$ cat config.mk
export PLATFORM = ihp-sg13g2
export DESIGN_NAME = key_debounce
export DESIGN_NICKNAME = d
export VERILOG_FILES = /design/src/rtl/key_pkg.sv /design/src/rtl/key_debounce_ch.sv /design/src/rtl/key_debounce.sv
export SDC_FILE = /design/constraint.sdc
export NUM_CORES = 1
export LEC_CHECK = 0
export ABC_AREA = 1
export ABC_CLOCK_PERIOD_IN_PS = 1500
export BUFFER_PORTS_ARGS = -buffer_cell sg13g2_buf_1
export CAP_MARGIN = 15
export CORE_ASPECT_RATIO = 1.1
export CORE_MARGIN = 20
export CORE_UTILIZATION = 50
export DETAILED_ROUTE_END_ITERATION = 12
export PLACE_DENSITY = 0.7
export SYNTH_ARGS = -nofsm -noshare
export SYNTH_HDL_FRONTEND = slang
export SYNTH_SLANG_ARGS = --single-unit
$ cat constraint.sdc
create_clock -name clk -period 1.5 [get_ports clk]
set_input_delay 0.225 -clock clk [delete_from_list [all_inputs] [get_ports clk]]
set_output_delay 0.225 -clock clk [all_outputs]
set_load 0.02 [all_outputs]
$ cat src/rtl/key_pkg.sv
// Shared definitions for the key debounce block: FSM state encoding and
// default timing constants (20 ms debounce, 1 s long press at 50 MHz).
package key_pkg;

  typedef enum logic [1:0] {
    ST_IDLE       = 2'd0,
    ST_PRESS_DB   = 2'd1,
    ST_DOWN       = 2'd2,
    ST_RELEASE_DB = 2'd3
  } key_state_t;

  localparam int unsigned DEBOUNCE_CYC_DEF = 1_000_000;
  localparam int unsigned LONG_CYC_DEF     = 50_000_000;

endpackage

$ cat src/rtl/key_debounce_ch.sv
// Single key channel: 2-FF synchronizer, debounce FSM and press/release pulses.
// Optional long-press detector when KEY_LONG_PRESS_EN is defined.
module key_debounce_ch
  import key_pkg::*;
#(
  parameter int unsigned DEBOUNCE_CYC = DEBOUNCE_CYC_DEF,
  parameter int unsigned ACTIVE_LOW   = 1
`ifdef KEY_LONG_PRESS_EN
  ,
  parameter int unsigned LONG_CYC     = LONG_CYC_DEF
`endif
) (
  input  logic clk,
  input  logic rst_n,
  input  logic i_key,
  output logic o_level,
  output logic o_press,
  output logic o_release,
  output logic o_long
);

  localparam int unsigned CNT_W = $clog2(DEBOUNCE_CYC);
  localparam logic [CNT_W-1:0] CNT_LAST = CNT_W'(DEBOUNCE_CYC - 1);
  // Pin level when the key is not pressed
  localparam logic REL_LVL = (ACTIVE_LOW != 0) ? 1'b1 : 1'b0;

  logic             r_sync1;
  logic             r_sync2;
  logic             w_act;
  key_state_t       r_state;
  key_state_t       w_state_nxt;
  logic [CNT_W-1:0] r_cnt;
  logic [CNT_W-1:0] w_cnt_nxt;
  logic             r_level;
  logic             w_level_nxt;
  logic             r_press;
  logic             w_press_nxt;
  logic             r_release;
  logic             w_release_nxt;

  // Synchronizer, reset to the released pin level
  always_ff @(posedge clk or negedge rst_n) begin
    if (!rst_n) begin
      r_sync1 <= REL_LVL;
      r_sync2 <= REL_LVL;
    end else begin
      r_sync1 <= i_key;
      r_sync2 <= r_sync1;
    end
  end

  assign w_act = r_sync2 ^ REL_LVL;

  always_ff @(posedge clk or negedge rst_n) begin
    if (!rst_n) begin
      r_state   <= ST_IDLE;
      r_cnt     <= '0;
      r_level   <= 1'b0;
      r_press   <= 1'b0;
      r_release <= 1'b0;
    end else begin
      r_state   <= w_state_nxt;
      r_cnt     <= w_cnt_nxt;
      r_level   <= w_level_nxt;
      r_press   <= w_press_nxt;
      r_release <= w_release_nxt;
    end
  end

  // Debounce next-state: counter restarts on every state change
  always_comb begin
    w_state_nxt   = r_state;
    w_cnt_nxt     = r_cnt;
    w_level_nxt   = r_level;
    w_press_nxt   = 1'b0;
    w_release_nxt = 1'b0;
    case (r_state)
      ST_IDLE: begin
        if (w_act) begin
          w_state_nxt = ST_PRESS_DB;
          w_cnt_nxt   = '0;
        end
      end
      ST_PRESS_DB: begin
        if (!w_act) begin
          w_state_nxt = ST_IDLE;
          w_cnt_nxt   = '0;
        end else if (r_cnt == CNT_LAST) begin
          w_state_nxt = ST_DOWN;
          w_cnt_nxt   = '0;
          w_press_nxt = 1'b1;
          w_level_nxt = 1'b1;
        end else begin
          w_cnt_nxt = r_cnt + CNT_W'(1);
        end
      end
      ST_DOWN: begin
        if (!w_act) begin
          w_state_nxt = ST_RELEASE_DB;
          w_cnt_nxt   = '0;
        end
      end
      ST_RELEASE_DB: begin
        if (w_act) begin
          w_state_nxt = ST_DOWN;
          w_cnt_nxt   = '0;
        end else if (r_cnt == CNT_LAST) begin
          w_state_nxt   = ST_IDLE;
          w_cnt_nxt     = '0;
          w_release_nxt = 1'b1;
          w_level_nxt   = 1'b0;
        end else begin
          w_cnt_nxt = r_cnt + CNT_W'(1);
        end
      end
      default: begin
        w_state_nxt = ST_IDLE;
        w_cnt_nxt   = '0;
      end
    endcase
  end

  assign o_level   = r_level;
  assign o_press   = r_press;
  assign o_release = r_release;

`ifdef KEY_LONG_PRESS_EN
  localparam int unsigned LONG_W = $clog2(LONG_CYC);
  localparam logic [LONG_W-1:0] LONG_LAST = LONG_W'(LONG_CYC - 1);

  logic [LONG_W-1:0] r_lcnt;
  logic [LONG_W-1:0] w_lcnt_nxt;
  logic              r_ldone;
  logic              w_ldone_nxt;
  logic              r_long;
  logic              w_long_nxt;

  always_ff @(posedge clk or negedge rst_n) begin
    if (!rst_n) begin
      r_lcnt  <= '0;
      r_ldone <= 1'b0;
      r_long  <= 1'b0;
    end else begin
      r_lcnt  <= w_lcnt_nxt;
      r_ldone <= w_ldone_nxt;
      r_long  <= w_long_nxt;
    end
  end

  // Held-time counter: cleared on a real press, survives aborted releases
  always_comb begin
    w_lcnt_nxt  = r_lcnt;
    w_ldone_nxt = r_ldone;
    w_long_nxt  = 1'b0;
    if (r_state == ST_PRESS_DB && w_state_nxt == ST_DOWN) begin
      w_lcnt_nxt  = '0;
      w_ldone_nxt = 1'b0;
    end else if ((r_state == ST_DOWN || r_state == ST_RELEASE_DB) && !r_ldone) begin
      if (r_lcnt == LONG_LAST) begin
        w_long_nxt  = 1'b1;
        w_ldone_nxt = 1'b1;
      end else begin
        w_lcnt_nxt = r_lcnt + LONG_W'(1);
      end
    end
  end

  assign o_long = r_long;
`else
  assign o_long = 1'b0;
`endif

endmodule

$ cat src/rtl/key_debounce.sv
// Debounced key inputs: KEY_NUM independent channels of key_debounce_ch.
// Define KEY_LONG_PRESS_EN to enable the key_long pulse output.
module key_debounce
  import key_pkg::*;
#(
  parameter int unsigned KEY_NUM      = 2,
  parameter int unsigned DEBOUNCE_CYC = DEBOUNCE_CYC_DEF,
  parameter int unsigned ACTIVE_LOW   = 1,
  parameter int unsigned LONG_CYC     = LONG_CYC_DEF
) (
  input  logic               clk,
  input  logic               rst_n,
  input  logic [KEY_NUM-1:0] key_in,
  output logic [KEY_NUM-1:0] key_level,
  output logic [KEY_NUM-1:0] key_press,
  output logic [KEY_NUM-1:0] key_release,
  output logic [KEY_NUM-1:0] key_long
);

  // Reject configurations the counters cannot represent
  if (DEBOUNCE_CYC < 2) begin : g_bad_debounce
    $error("key_debounce: DEBOUNCE_CYC must be at least 2");
  end
  if (LONG_CYC <= DEBOUNCE_CYC) begin : g_bad_long
    $error("key_debounce: LONG_CYC must exceed DEBOUNCE_CYC");
  end

  for (genvar g = 0; g < KEY_NUM; g++) begin : g_ch
    key_debounce_ch #(
      .DEBOUNCE_CYC(DEBOUNCE_CYC),
      .ACTIVE_LOW  (ACTIVE_LOW)
`ifdef KEY_LONG_PRESS_EN
      ,
      .LONG_CYC    (LONG_CYC)
`endif
    ) u_ch (
      .clk      (clk),
      .rst_n    (rst_n),
      .i_key    (key_in[g]),
      .o_level  (key_level[g]),
      .o_press  (key_press[g]),
      .o_release(key_release[g]),
      .o_long   (key_long[g])
    );
  end

endmodule
==> out/metrics.yaml, run 1 <==
place:
  io_buffer_count: 9
  place_congestion: 0.477
  placedInstanceArea_mm2: 0.00497
  dp_hpwl_um: 5380
worst_hold_path:
  min_from: "key_in[1]"
  hold_path_depth: 2
  hold_class: "in2reg"
worst_setup_path:
  timing.critical_path.required_ns: 1.62
  cpPeakStageDelay_ns: 0.20
  worst-endpoint-arrival_ns: 1.57
  critical_path_depth: 15
  endpoint_kind: "flop"
  critPathLaunch: "g_ch[1].u_ch.r_cnt[1]"
  worst_path_max_delay_cell: "sg13g2_dfrbpq_2"
  crit_path_cell_trace: "nand2_2 -> nor2b_2 -> nand2_2 -> nor2_2 -> nand2_2 -> nor2_2 -> nand2_2 -> nor3_2 -> nand2_2 -> nor2_2 -> nand3_1 -> nor2_2 -> nand2_2 -> nand2_1 -> nor2_1"
  worst_r2r_path_depth: 15
  timing.critical_path.mode_cell: "sg13g2_nand2_2"
  crit_path_max_fanout: 3
  crit-reg2reg-launch: "g_ch[1].u_ch.r_cnt[1]"
  critical_path_buf_inv_count: 0
  worstSetupStartpointType: "flop"
  critical-path-top-delay-family: "simple AND/OR/NAND/NOR gates"
  critPathKind: "reg2reg"
synth:
  synth_most_common_cell: "sg13g2_inv_1"
  synth.largest_area_cell: "sg13g2_dfrbpq_1"
  netlist_instances: 320
  yosys_warnings: 1
  postSynth.topFlopCell: "sg13g2_dfrbpq_1"
  postSynthRegisterBits: 54
  avgSynthCellArea_um2: 14.9
  synth_top_cell_area_share: 0.555
  synth_common_cells: "sg13g2_inv_1 (62), sg13g2_dfrbpq_1 (54), sg13g2_nor2_1 (42), sg13g2_nand2_1 (38), sg13g2_nor3_1 (24)"
  synth_seq_area_share: 0.555
  mappedNetlistArea_mm2: 0.00476
  synth_top_cells_by_area: "sg13g2_dfrbpq_1 (56%), sg13g2_inv_1 (7.1%), sg13g2_nor2_1 (6.4%)"
  synth_cell_type_count: 24
timing:
  relSlewSlack: 0.910
  fanout_violations: 0
  final_hold_vios: 0
  grt_setup_unrepaired: "yes"
  finalSetupViolCount: 0
  fmax_mhz: 689
  slew_violations: 0
  finClkSkew_ns: 0.00286
  share_of_the_clock_period_used_by_the_worst_path_after_layout: 0.967
  max_slew.worst_pin.slew_ns: 0.225
  final.min_clock_period_ns: 1.45
global_route:
  grt_pass1_vias: 2070
  grt_antenna_before_repair: 0
  globalRouteOverflowTotal: 0
  grt_first_pass_wirelength_um: 11600
  pin_count_of_the_biggest_net_entering_global_routing: 9
  groute.usage.overall: 0.0541
clock_tree:
  clkSlewWorstSetupHoldPaths_ns: 0.05
  numCtsBuffers: 9
  cts_tree: "built"
  clock_tree_root: "sg13g2_buf_4"
  clock_sink_count: 54
  ctsHtreeMaxLevel: 3
  ctsLongestPathBuffers: 2
  worst_skew_pair.late_latency_ns: 0.23
route:
  routed-via-count: 2077
  routedWlPerCell_um: 18.9
  detailedRoute.firstIterationViolations: 91
  routed_wirelength_um: 6930
  drt_pass_1_iters: 4
  drc_errors: 0
  detail_route.vias_per_cell: 5.66
  detail-route-antenna-nets: 0
pwr:
  total_power_draw_mw: 3.23
  power_density_mw_per_mm2: 614
  p_int_mw: 2.50
  comb_power_share: 0.178
  peak_supply_drop_v: 0.00885
  power_frac_clock: 0.158
  leakage_nw: 261
  p_sw_frac: 0.225
  power.switching_mw: 0.728
  power.sequential.fraction: 0.664
run_status:
  status: "finished, final reports clean"
cells_and_area:
  n_antenna_cell: 0
  fin_util: 0.578
  finalInstanceArea_mm2: 0.00526
  share_of_final_layout_standard_cells_stronger_than_drive_strength_1: 0.120
  area_growth_syn_to_layout_pct: 10.4
  nets: 371
floorplanning:
  die_width_um: 133
  tapCellCount: 0
  floorplan.initialDensity: 0.523
  die_height_um: 142
  core-area_mm2: 0.00910
  die_area_mm2: 0.0189
  placementRows: 26
  pin_count: 12
flow_run:
  cap_viol_max_count: 0
-- worst paths after layout --
path / end / slack (ns)
worst max-delay path: g_ch[1].u_ch.r_cnt[17] / 0.05
worst min-delay path: g_ch[1].u_ch.r_sync1 / 0.09
worst max register to register: g_ch[1].u_ch.r_cnt[17] / 0.05
worst min register to register: g_ch[1].u_ch.r_sync2 / 0.20
max in group asynchronous: g_ch[0].u_ch.r_cnt[18] / 0.84
min in group asynchronous: g_ch[0].u_ch.r_cnt[1] / 0.28
-- registers in the layout, summed over array words and instances, names as in the netlist --
register and flops:
g_ch.u_ch.o_level 2, g_ch.u_ch.r_state 4, g_ch.u_ch.r_sync1 2, g_ch.u_ch.r_sync2 2, g_ch.u_ch.o_press 2, g_ch.u_ch.o_release 2, g_ch.u_ch.r_cnt 40
-- routing by layer --
metal	wire [um]	vias to the layer above	track usage
Metal5	0	-	0
Metal1	-	1160	-
Metal4	174	0	0
Metal2	4160	882	0.153
Metal3	2600	35	0.0742
-- cells by family after synthesis --
family	count (synthesis)	synth area share
other	1	0.00152
AND/OR/NAND/NOR	153	0.278
buffers and inverters	71	0.0853
flip-flops	54	0.555
AO/OA/AOI/OAI	41	0.0792
-- power by group through the flow --
stage / Sequential [mW] / Clock [mW] / Combinational [mW]
2_1_floorplan: 2.15 / 0 / 0.377
3_3_place_gp: 2.16 / 0 / 0.556
3_5_place_dp: 2.16 / 0 / 0.566
4_1_cts: 2.13 / 0.533 / 0.566
5_1_grt: 2.15 / 0.576 / 0.661
6_report: 2.15 / 0.510 / 0.574
-- placed cells by master (no fill, tap or decap), types with 2 or more instances in the layout --
master / count
sg13g2_inv_1: 63
sg13g2_dfrbpq_1: 48
sg13g2_nor2_1: 39
sg13g2_buf_1: 38
sg13g2_nand2_1: 32
sg13g2_nor3_1: 22
sg13g2_a21oi_1: 20
sg13g2_o21ai_1: 18
sg13g2_nand3_1: 13
sg13g2_nand4_1: 11
sg13g2_buf_4: 9
sg13g2_nand2_2: 8
sg13g2_nor3_2: 6
sg13g2_dfrbpq_2: 6
sg13g2_nand2b_1: 5
sg13g2_nor2_2: 5
sg13g2_buf_2: 4
sg13g2_nor4_1: 3
sg13g2_nor2b_1: 3
sg13g2_and2_1: 2
sg13g2_tielo: 2
-- stage by stage --
stage                     setup TNS [ns]  hold WS, ns  instances  setup WS [ns]
after floorplan                        0        0.184        321         0.0894
after global placement                 0        0.184        346         0.0335
after detailed placement               0        0.186        346        0.00911
after CTS                              0       0.0787        357         0.0108
after global routing              -0.254       0.0779        367        -0.0711
final                                  0       0.0941        367         0.0494
-- cell type report --
class	count	area, um2
tie	2	14.5
inverter	63	350
clock buffer	9	131
timing repair buffer	43	336
sequential	54	2660
fill	489	3850
multi-input combinational	194	1760
clock inverter	2	10.9
-- timing repair --
item / CTS / global route
hold buffers: 0 / 0
resized for setup: 2 / 21
pin swaps: 0 / 8
setup endpoints to repair: 3 / 11
setup buffers: 0 / 10
Note: power is estimated with default switching activity, not from simulation.
==> inputs of run 2 (changes only) <==
--- a/config.mk
+++ b/config.mk
@@ -12,3 +12,3 @@
 export CORE_ASPECT_RATIO = 1.1
-export CORE_MARGIN = 20
+export CORE_MARGIN = 25
 export CORE_UTILIZATION = 50
==> constraint.sdc (replaced) <==
create_clock -name clk -period 1.5 [get_ports clk]
set_input_delay 0.15 -clock clk [delete_from_list [all_inputs] [get_ports clk]]
set_output_delay 0.15 -clock clk [all_outputs]
set_load 0.02 [all_outputs]
==> run 2 against run 1 <==
Compared with the run above:
- hold slack got worse by 0.073 ns
- flip-flop and latch count unchanged
- fmax increased by 0.68%
- clock power increased by 2%
- sequential share of layout area decreased by 0.35 points
- global-route usage decreased by 0.88 points
- largest power group unchanged
- highest routed layer unchanged
==> out/metrics.yaml, run 2 (synthesized netlist as in run 1, its figures left out) <==
global_route:
  globalRouteOverflowTotal: 0
  groute.usage.overall: 0.0453
  grt_pass1_vias: 2043
  grt_antenna_before_repair: 0
  grt_first_pass_wirelength_um: 11500
  pin_count_of_the_biggest_net_entering_global_routing: 9
worst_setup_path:
  timing.critical_path.required_ns: 1.62
  endpoint_kind: "flop"
  worst_path_max_delay_cell: "sg13g2_nor4_2"
  worstSetupStartpointType: "flop"
  crit_path_max_fanout: 3
  critPathKind: "reg2reg"
  worst-endpoint-arrival_ns: 1.56
  crit_path_cell_trace: "nand2_2 -> nor3_2 -> nand4_1 -> nor3_2 -> nand4_1 -> nor4_2 -> buf_1 -> nand3_1 -> nand2_1 -> nor2_1"
  cpPeakStageDelay_ns: 0.23
floorplanning:
  die_width_um: 143
  tapCellCount: 0
  floorplan.initialDensity: 0.526
  placementRows: 26
  core-area_mm2: 0.00906
  pin_count: 12
  die_area_mm2: 0.0218
  die_height_um: 152
place:
  numPlacedInstances: 346
  dpl_worst_slack_ns: -0.0117
  io_buffer_count: 9
  dp_hpwl_um: 5360
  place_congestion: 0.489
  placedInstanceArea_mm2: 0.00498
route:
  detailedRoute.firstIterationViolations: 132
  detail_route.vias_per_cell: 5.68
  detail-route-antenna-nets: 0
  routedWlPerCell_um: 18.7
  drc_errors: 0
  routed-via-count: 2102
  drt_pass_1_iters: 4
  routed_wirelength_um: 6930
run_status:
  status: "finished, final reports clean"
cells_and_area:
  area_growth_syn_to_layout_pct: 11.0
  share_of_final_layout_standard_cells_stronger_than_drive_strength_1: 0.116
  n_antenna_cell: 0
  fin_util: 0.584
  layout_top_registers: "g_ch.u_ch.r_cnt x40, g_ch.u_ch.r_state x4"
  layoutNonFillerInstCount: 370
  leading_cell_type_in_the_layout_fill_and_taps_excluded: "sg13g2_inv_1"
  multi_input_comb_area_mm2: 0.00176
  seq_area_mm2: 0.00265
  registers.top_by_ff_count: "g_ch.u_ch.r_cnt"
  n_fill_cell: 499
  layout.cells.most_common_list: "sg13g2_inv_1 (64), sg13g2_dfrbpq_1 (50), sg13g2_nor2_1 (39), sg13g2_buf_1 (37), sg13g2_nand2_1 (33)"
  nets: 374
  largest_reg_flops: 40
  finalInstanceArea_mm2: 0.00529
timing:
  max_slew.worst_pin.slew_ns: 0.246
  finClkSkew_ns: 0.00584
  timing.final.ws_setup_ns: 0.0592
  fin_setup_tns_ns: 0
  fanout_violations: 0
  grt_setup_unrepaired: "yes"
  fmax_mhz: 694
  relSlewSlack: 0.902
  slew_violations: 0
  final.min_clock_period_ns: 1.44
  final_hold_vios: 0
  finalSetupViolCount: 0
  share_of_the_clock_period_used_by_the_worst_path_after_layout: 0.961
clock_tree:
  clock_tree_root: "sg13g2_buf_4"
  clock_sink_count: 54
  ctsLongestPathBuffers: 2
  cts_tree: "built"
  worst_skew_pair.late_latency_ns: 0.23
  ctsHtreeMaxLevel: 3
  clkSlewWorstSetupHoldPaths_ns: 0.05
  numCtsBuffers: 9
pwr:
  peak_supply_drop_v: 0.00522
  leakage_nw: 253
  power_density_mw_per_mm2: 613
flow_run:
  cap_viol_max_count: 0
worst_hold_path:
  hold_class: "in2reg"
## run 2: worst paths after layout
| check | startpoint | to | slack (ns) | cells after the start |
|---|---|---|---|---|
| worst max-delay path | g_ch[0].u_ch.r_cnt[1] | g_ch[0].u_ch.r_cnt[16] | 0.06 | 10 |
| worst min-delay path | key_in[0] | g_ch[0].u_ch.r_sync1 | 0.02 | 2 |
| worst max register to register | g_ch[0].u_ch.r_cnt[1] | g_ch[0].u_ch.r_cnt[16] | 0.06 | 10 |
| worst min register to register | g_ch[0].u_ch.r_sync1 | g_ch[0].u_ch.r_sync2 | 0.20 | 0 |
| max in group asynchronous | rst_n | g_ch[1].u_ch.r_state[0] | 0.89 | 3 |
| min in group asynchronous | rst_n | g_ch[0].u_ch.r_cnt[10] | 0.26 | 1 |
## run 2: final cells by class
class / count / share of cell area
Sequential cell: 54 / 0.502
Multi-Input combinational cell: 194 / 0.333
Timing Repair Buffer: 46 / 0.0704
Inverter: 63 / 0.0659
Clock buffer: 9 / 0.0247
Tie cell: 2 / 0.00275
Clock inverter: 2 / 0.00206
## run 2: power by group
group / switching, mW / internal, mW / total [mW]
Clock: 0.295 / 0.225 / 0.520
Sequential: 0.0402 / 2.10 / 2.14
Combinational: 0.411 / 0.167 / 0.577
Total: 0.745 / 2.50 / 3.24
## run 2: critical path: cells and delay by family (launching register included)
family	cells	cell delay (ns)
buffers and inverters	1	0.12
and+or+nand+nor	9	1.00
DFF	1	0.20
## run 2: timing repair
item	4_1_cts	5_1_grt
endpoints found under the setup margin	4	12
hold endpoints to repair	0	1
setup buffers	1	11
resized for setup	2	17
hold buffers	0	1
pin swaps	1	7
## run 2: through the flow
step | hold slack, ns | total power [mW]
6_report | 0.0215 | 3.24
5_1_grt | 0.000502 | 3.39
4_1_cts | 0.00506 | 3.25
3_5_place_dp | 0.187 | 2.73
3_3_place_gp | 0.184 | 2.72
2_1_floorplan | 0.184 | 2.53
## run 2: metal layers
| layer | GRT usage | wire length, um |
|---|---|---|
| Metal5 | 0 | 0 |
| Metal4 | 0 | 159 |
| Metal2 | 0.123 | 4060 |
| Metal3 | 0.0640 | 2710 |
==> inputs of run 3 (changes only) <==
- CORE_UTILIZATION: 50 -> 24
- PLACE_DENSITY: 0.7 -> 0.4
==> run 3 against run 2 <==
Compared with the run above:
- first-iteration DRC count decreased by 67%
- die area rose by 67%
- clock skew increased by 0.0016 ns
- sequential power barely moved
- critical path depth is 1 higher
- largest cell class unchanged
- combinational power up 3%
- critical path type unchanged
- worst setup slack better by 0.035 ns
==> out/metrics.yaml, run 3 (synthesized netlist as in run 1, its figures left out) <==
run_status:
  status: "finished, final reports clean"
floorplanning:
  pin_count: 12
  die_height_um: 198
  placementRows: 38
  die_width_um: 184
  tapCellCount: 0
  core-area_mm2: 0.0192
  floorplan.initialDensity: 0.248
  die_area_mm2: 0.0364
worst_setup_path:
  worst-endpoint-arrival_ns: 1.46
  timing.critical_path.required_ns: 1.55
  worst_r2r_path_depth: 11
  crit-reg2reg-launch: "g_ch[0].u_ch.r_cnt[2]"
  critPathLaunch: "g_ch[0].u_ch.r_cnt[2]"
  crit_path_max_fanout: 4
  critPathKind: "reg2reg"
  worstSetupStartpointType: "flop"
  crit-reg2reg-capture: "g_ch[0].u_ch.r_cnt[19]"
  endpoint_kind: "flop"
  r2r_slack_ns: 0.09
timing:
  relSlewSlack: 0.890
  slew_violations: 0
  fin_setup_tns_ns: 0
  share_of_the_clock_period_used_by_the_worst_path_after_layout: 0.937
  timing.final.ws_setup_ns: 0.0941
  fmax_mhz: 711
  grt_setup_unrepaired: "yes"
  finClkSkew_ns: 0.00743
  final.min_clock_period_ns: 1.41
  fanout_violations: 0
  max_slew.worst_pin.slew_ns: 0.275
  final_hold_vios: 0
  finalSetupViolCount: 0
global_route:
  groute.usage.overall: 0.0304
  grt_first_pass_wirelength_um: 12600
  grt_antenna_before_repair: 0
  globalRouteOverflowTotal: 0
  grt_pass1_vias: 2193
  pin_count_of_the_biggest_net_entering_global_routing: 9
cells_and_area:
  layout.cells.most_common_list: "sg13g2_inv_1 (64), sg13g2_dfrbpq_1 (49), sg13g2_buf_1 (46), sg13g2_nor2_1 (40), sg13g2_nand2_1 (33)"
  fin_util: 0.283
  area_growth_syn_to_layout_pct: 13.9
  largest_reg_flops: 40
  n_fill_cell: 1327
  layoutNonFillerInstCount: 377
  layout_top_registers: "g_ch.u_ch.r_cnt x40, g_ch.u_ch.r_state x4"
  n_antenna_cell: 0
  leading_cell_type_in_the_layout_fill_and_taps_excluded: "sg13g2_inv_1"
  registers.top_by_ff_count: "g_ch.u_ch.r_cnt"
  nets: 381
  share_of_final_layout_standard_cells_stronger_than_drive_strength_1: 0.109
worst_hold_path:
  min_from: "key_in[1]"
  hold_path_depth: 2
  hold_class: "in2reg"
  hold_endpoint: "g_ch[1].u_ch.r_sync1"
clock_tree:
  clock_sink_count: 54
  clkSlewWorstSetupHoldPaths_ns: 0.03
  ctsHtreeMaxLevel: 3
  numCtsBuffers: 9
  worst_skew_pair.late_latency_ns: 0.18
  cts_tree: "built"
  clock_tree_root: "sg13g2_buf_8"
  ctsLongestPathBuffers: 2
route:
  route.metal4.wl_um: 87
  detail-route-antenna-nets: 0
  routed-via-count: 2124
  drt_pass_1_iters: 4
  metal3WireLength_um: 3890
  routed_wirelength_um: 7830
  drc_errors: 0
  detailedRoute.firstIterationViolations: 44
  routedWlPerCell_um: 20.8
  detail_route.wirelength.metal2_um: 3850
  detail_route.vias_per_cell: 5.63
pwr:
  leakage_nw: 871
  power_density_mw_per_mm2: 653
  peak_supply_drop_v: 0.0111
place:
  dp_hpwl_um: 6060
  numPlacedInstances: 355
  io_buffer_count: 9
  dpl_worst_slack_ns: 0.0404
  place_congestion: 0.476
flow_run:
  cap_viol_max_count: 0
[run 3: cell count changes in the layout (fill, tap and decap cells not counted), moves of 2 or more]
cell           delta
sg13g2_nor3_2     -2
sg13g2_buf_4      -7
sg13g2_nor3_1     +2
sg13g2_buf_2      -4
sg13g2_buf_1      +9
sg13g2_buf_8     +10
[run 3: cell type report]
class | count | area (um2) | share of cell area
inverters | 63 | 348 | 0.0642
flip-flops and latches | 54 | 2650 | 0.489
tie cells | 2 | 14.5 | 0.00268
clock inverters | 2 | 10.9 | 0.00201
multi-input cells | 194 | 1750 | 0.322
clock buffers | 9 | 212 | 0.0391
repair buffers | 53 | 437 | 0.0806
[run 3: how the worst max path moves through the flow]
stage / slack, ns / cells past startpoint / to
after detailed placement: 0.04 / 14 / g_ch[1].u_ch.r_cnt[18]
after floorplan: 0.09 / 9 / g_ch[0].u_ch.r_cnt[16]
after global routing: -0.06 / 11 / g_ch[0].u_ch.r_cnt[19]
after CTS: 0.02 / 14 / g_ch[1].u_ch.r_cnt[18]
after global placement: 0.07 / 15 / g_ch[1].u_ch.r_cnt[17]
final: 0.09 / 11 / g_ch[0].u_ch.r_cnt[19]
[run 3: power breakdown]
part	switching, mW	internal (mW)	total, mW
sequential	0.0383	2.11	2.15
combinational	0.411	0.182	0.593
clock	0.348	0.446	0.795
[run 3: worst max-delay path, stage by stage (launching register included)]
cell and delay, ns:
sg13g2_dfrbpq_1 0.19, sg13g2_inv_4 0.04, sg13g2_nor3_2 0.11, sg13g2_nand4_1 0.17
sg13g2_nor3_2 0.12, sg13g2_nand4_1 0.12, sg13g2_buf_4 0.11, sg13g2_buf_1 0.07
sg13g2_nor3_2 0.12, sg13g2_nand3_1 0.12, sg13g2_nand2_1 0.06, sg13g2_a21oi_1 0.06
[run 3: metrics by stage]
step / cell area, um2 / hold WS [ns] / power, mW
global placement: 5070 / 0.186 / 2.76
global route: 5420 / 0.0614 / 3.72
finish: 5420 / 0.0847 / 3.54
detailed placement: 5070 / 0.189 / 2.75
CTS: 5290 / 0.0730 / 3.56
floorplan: 4770 / 0.184 / 2.53
[run 3: what timing repair did]
action / in CTS / in global routing
setup buffers: 0 / 12
setup endpoints to repair: 0 / 13
hold buffers: 0 / 0
resized for setup: 0 / 16
[run 3: per-layer routing]
layer   part of all wire  GRT usage
Metal2              0.49     0.0685
Metal4             0.011          0
Metal5                 0          0
Metal3              0.50     0.0544
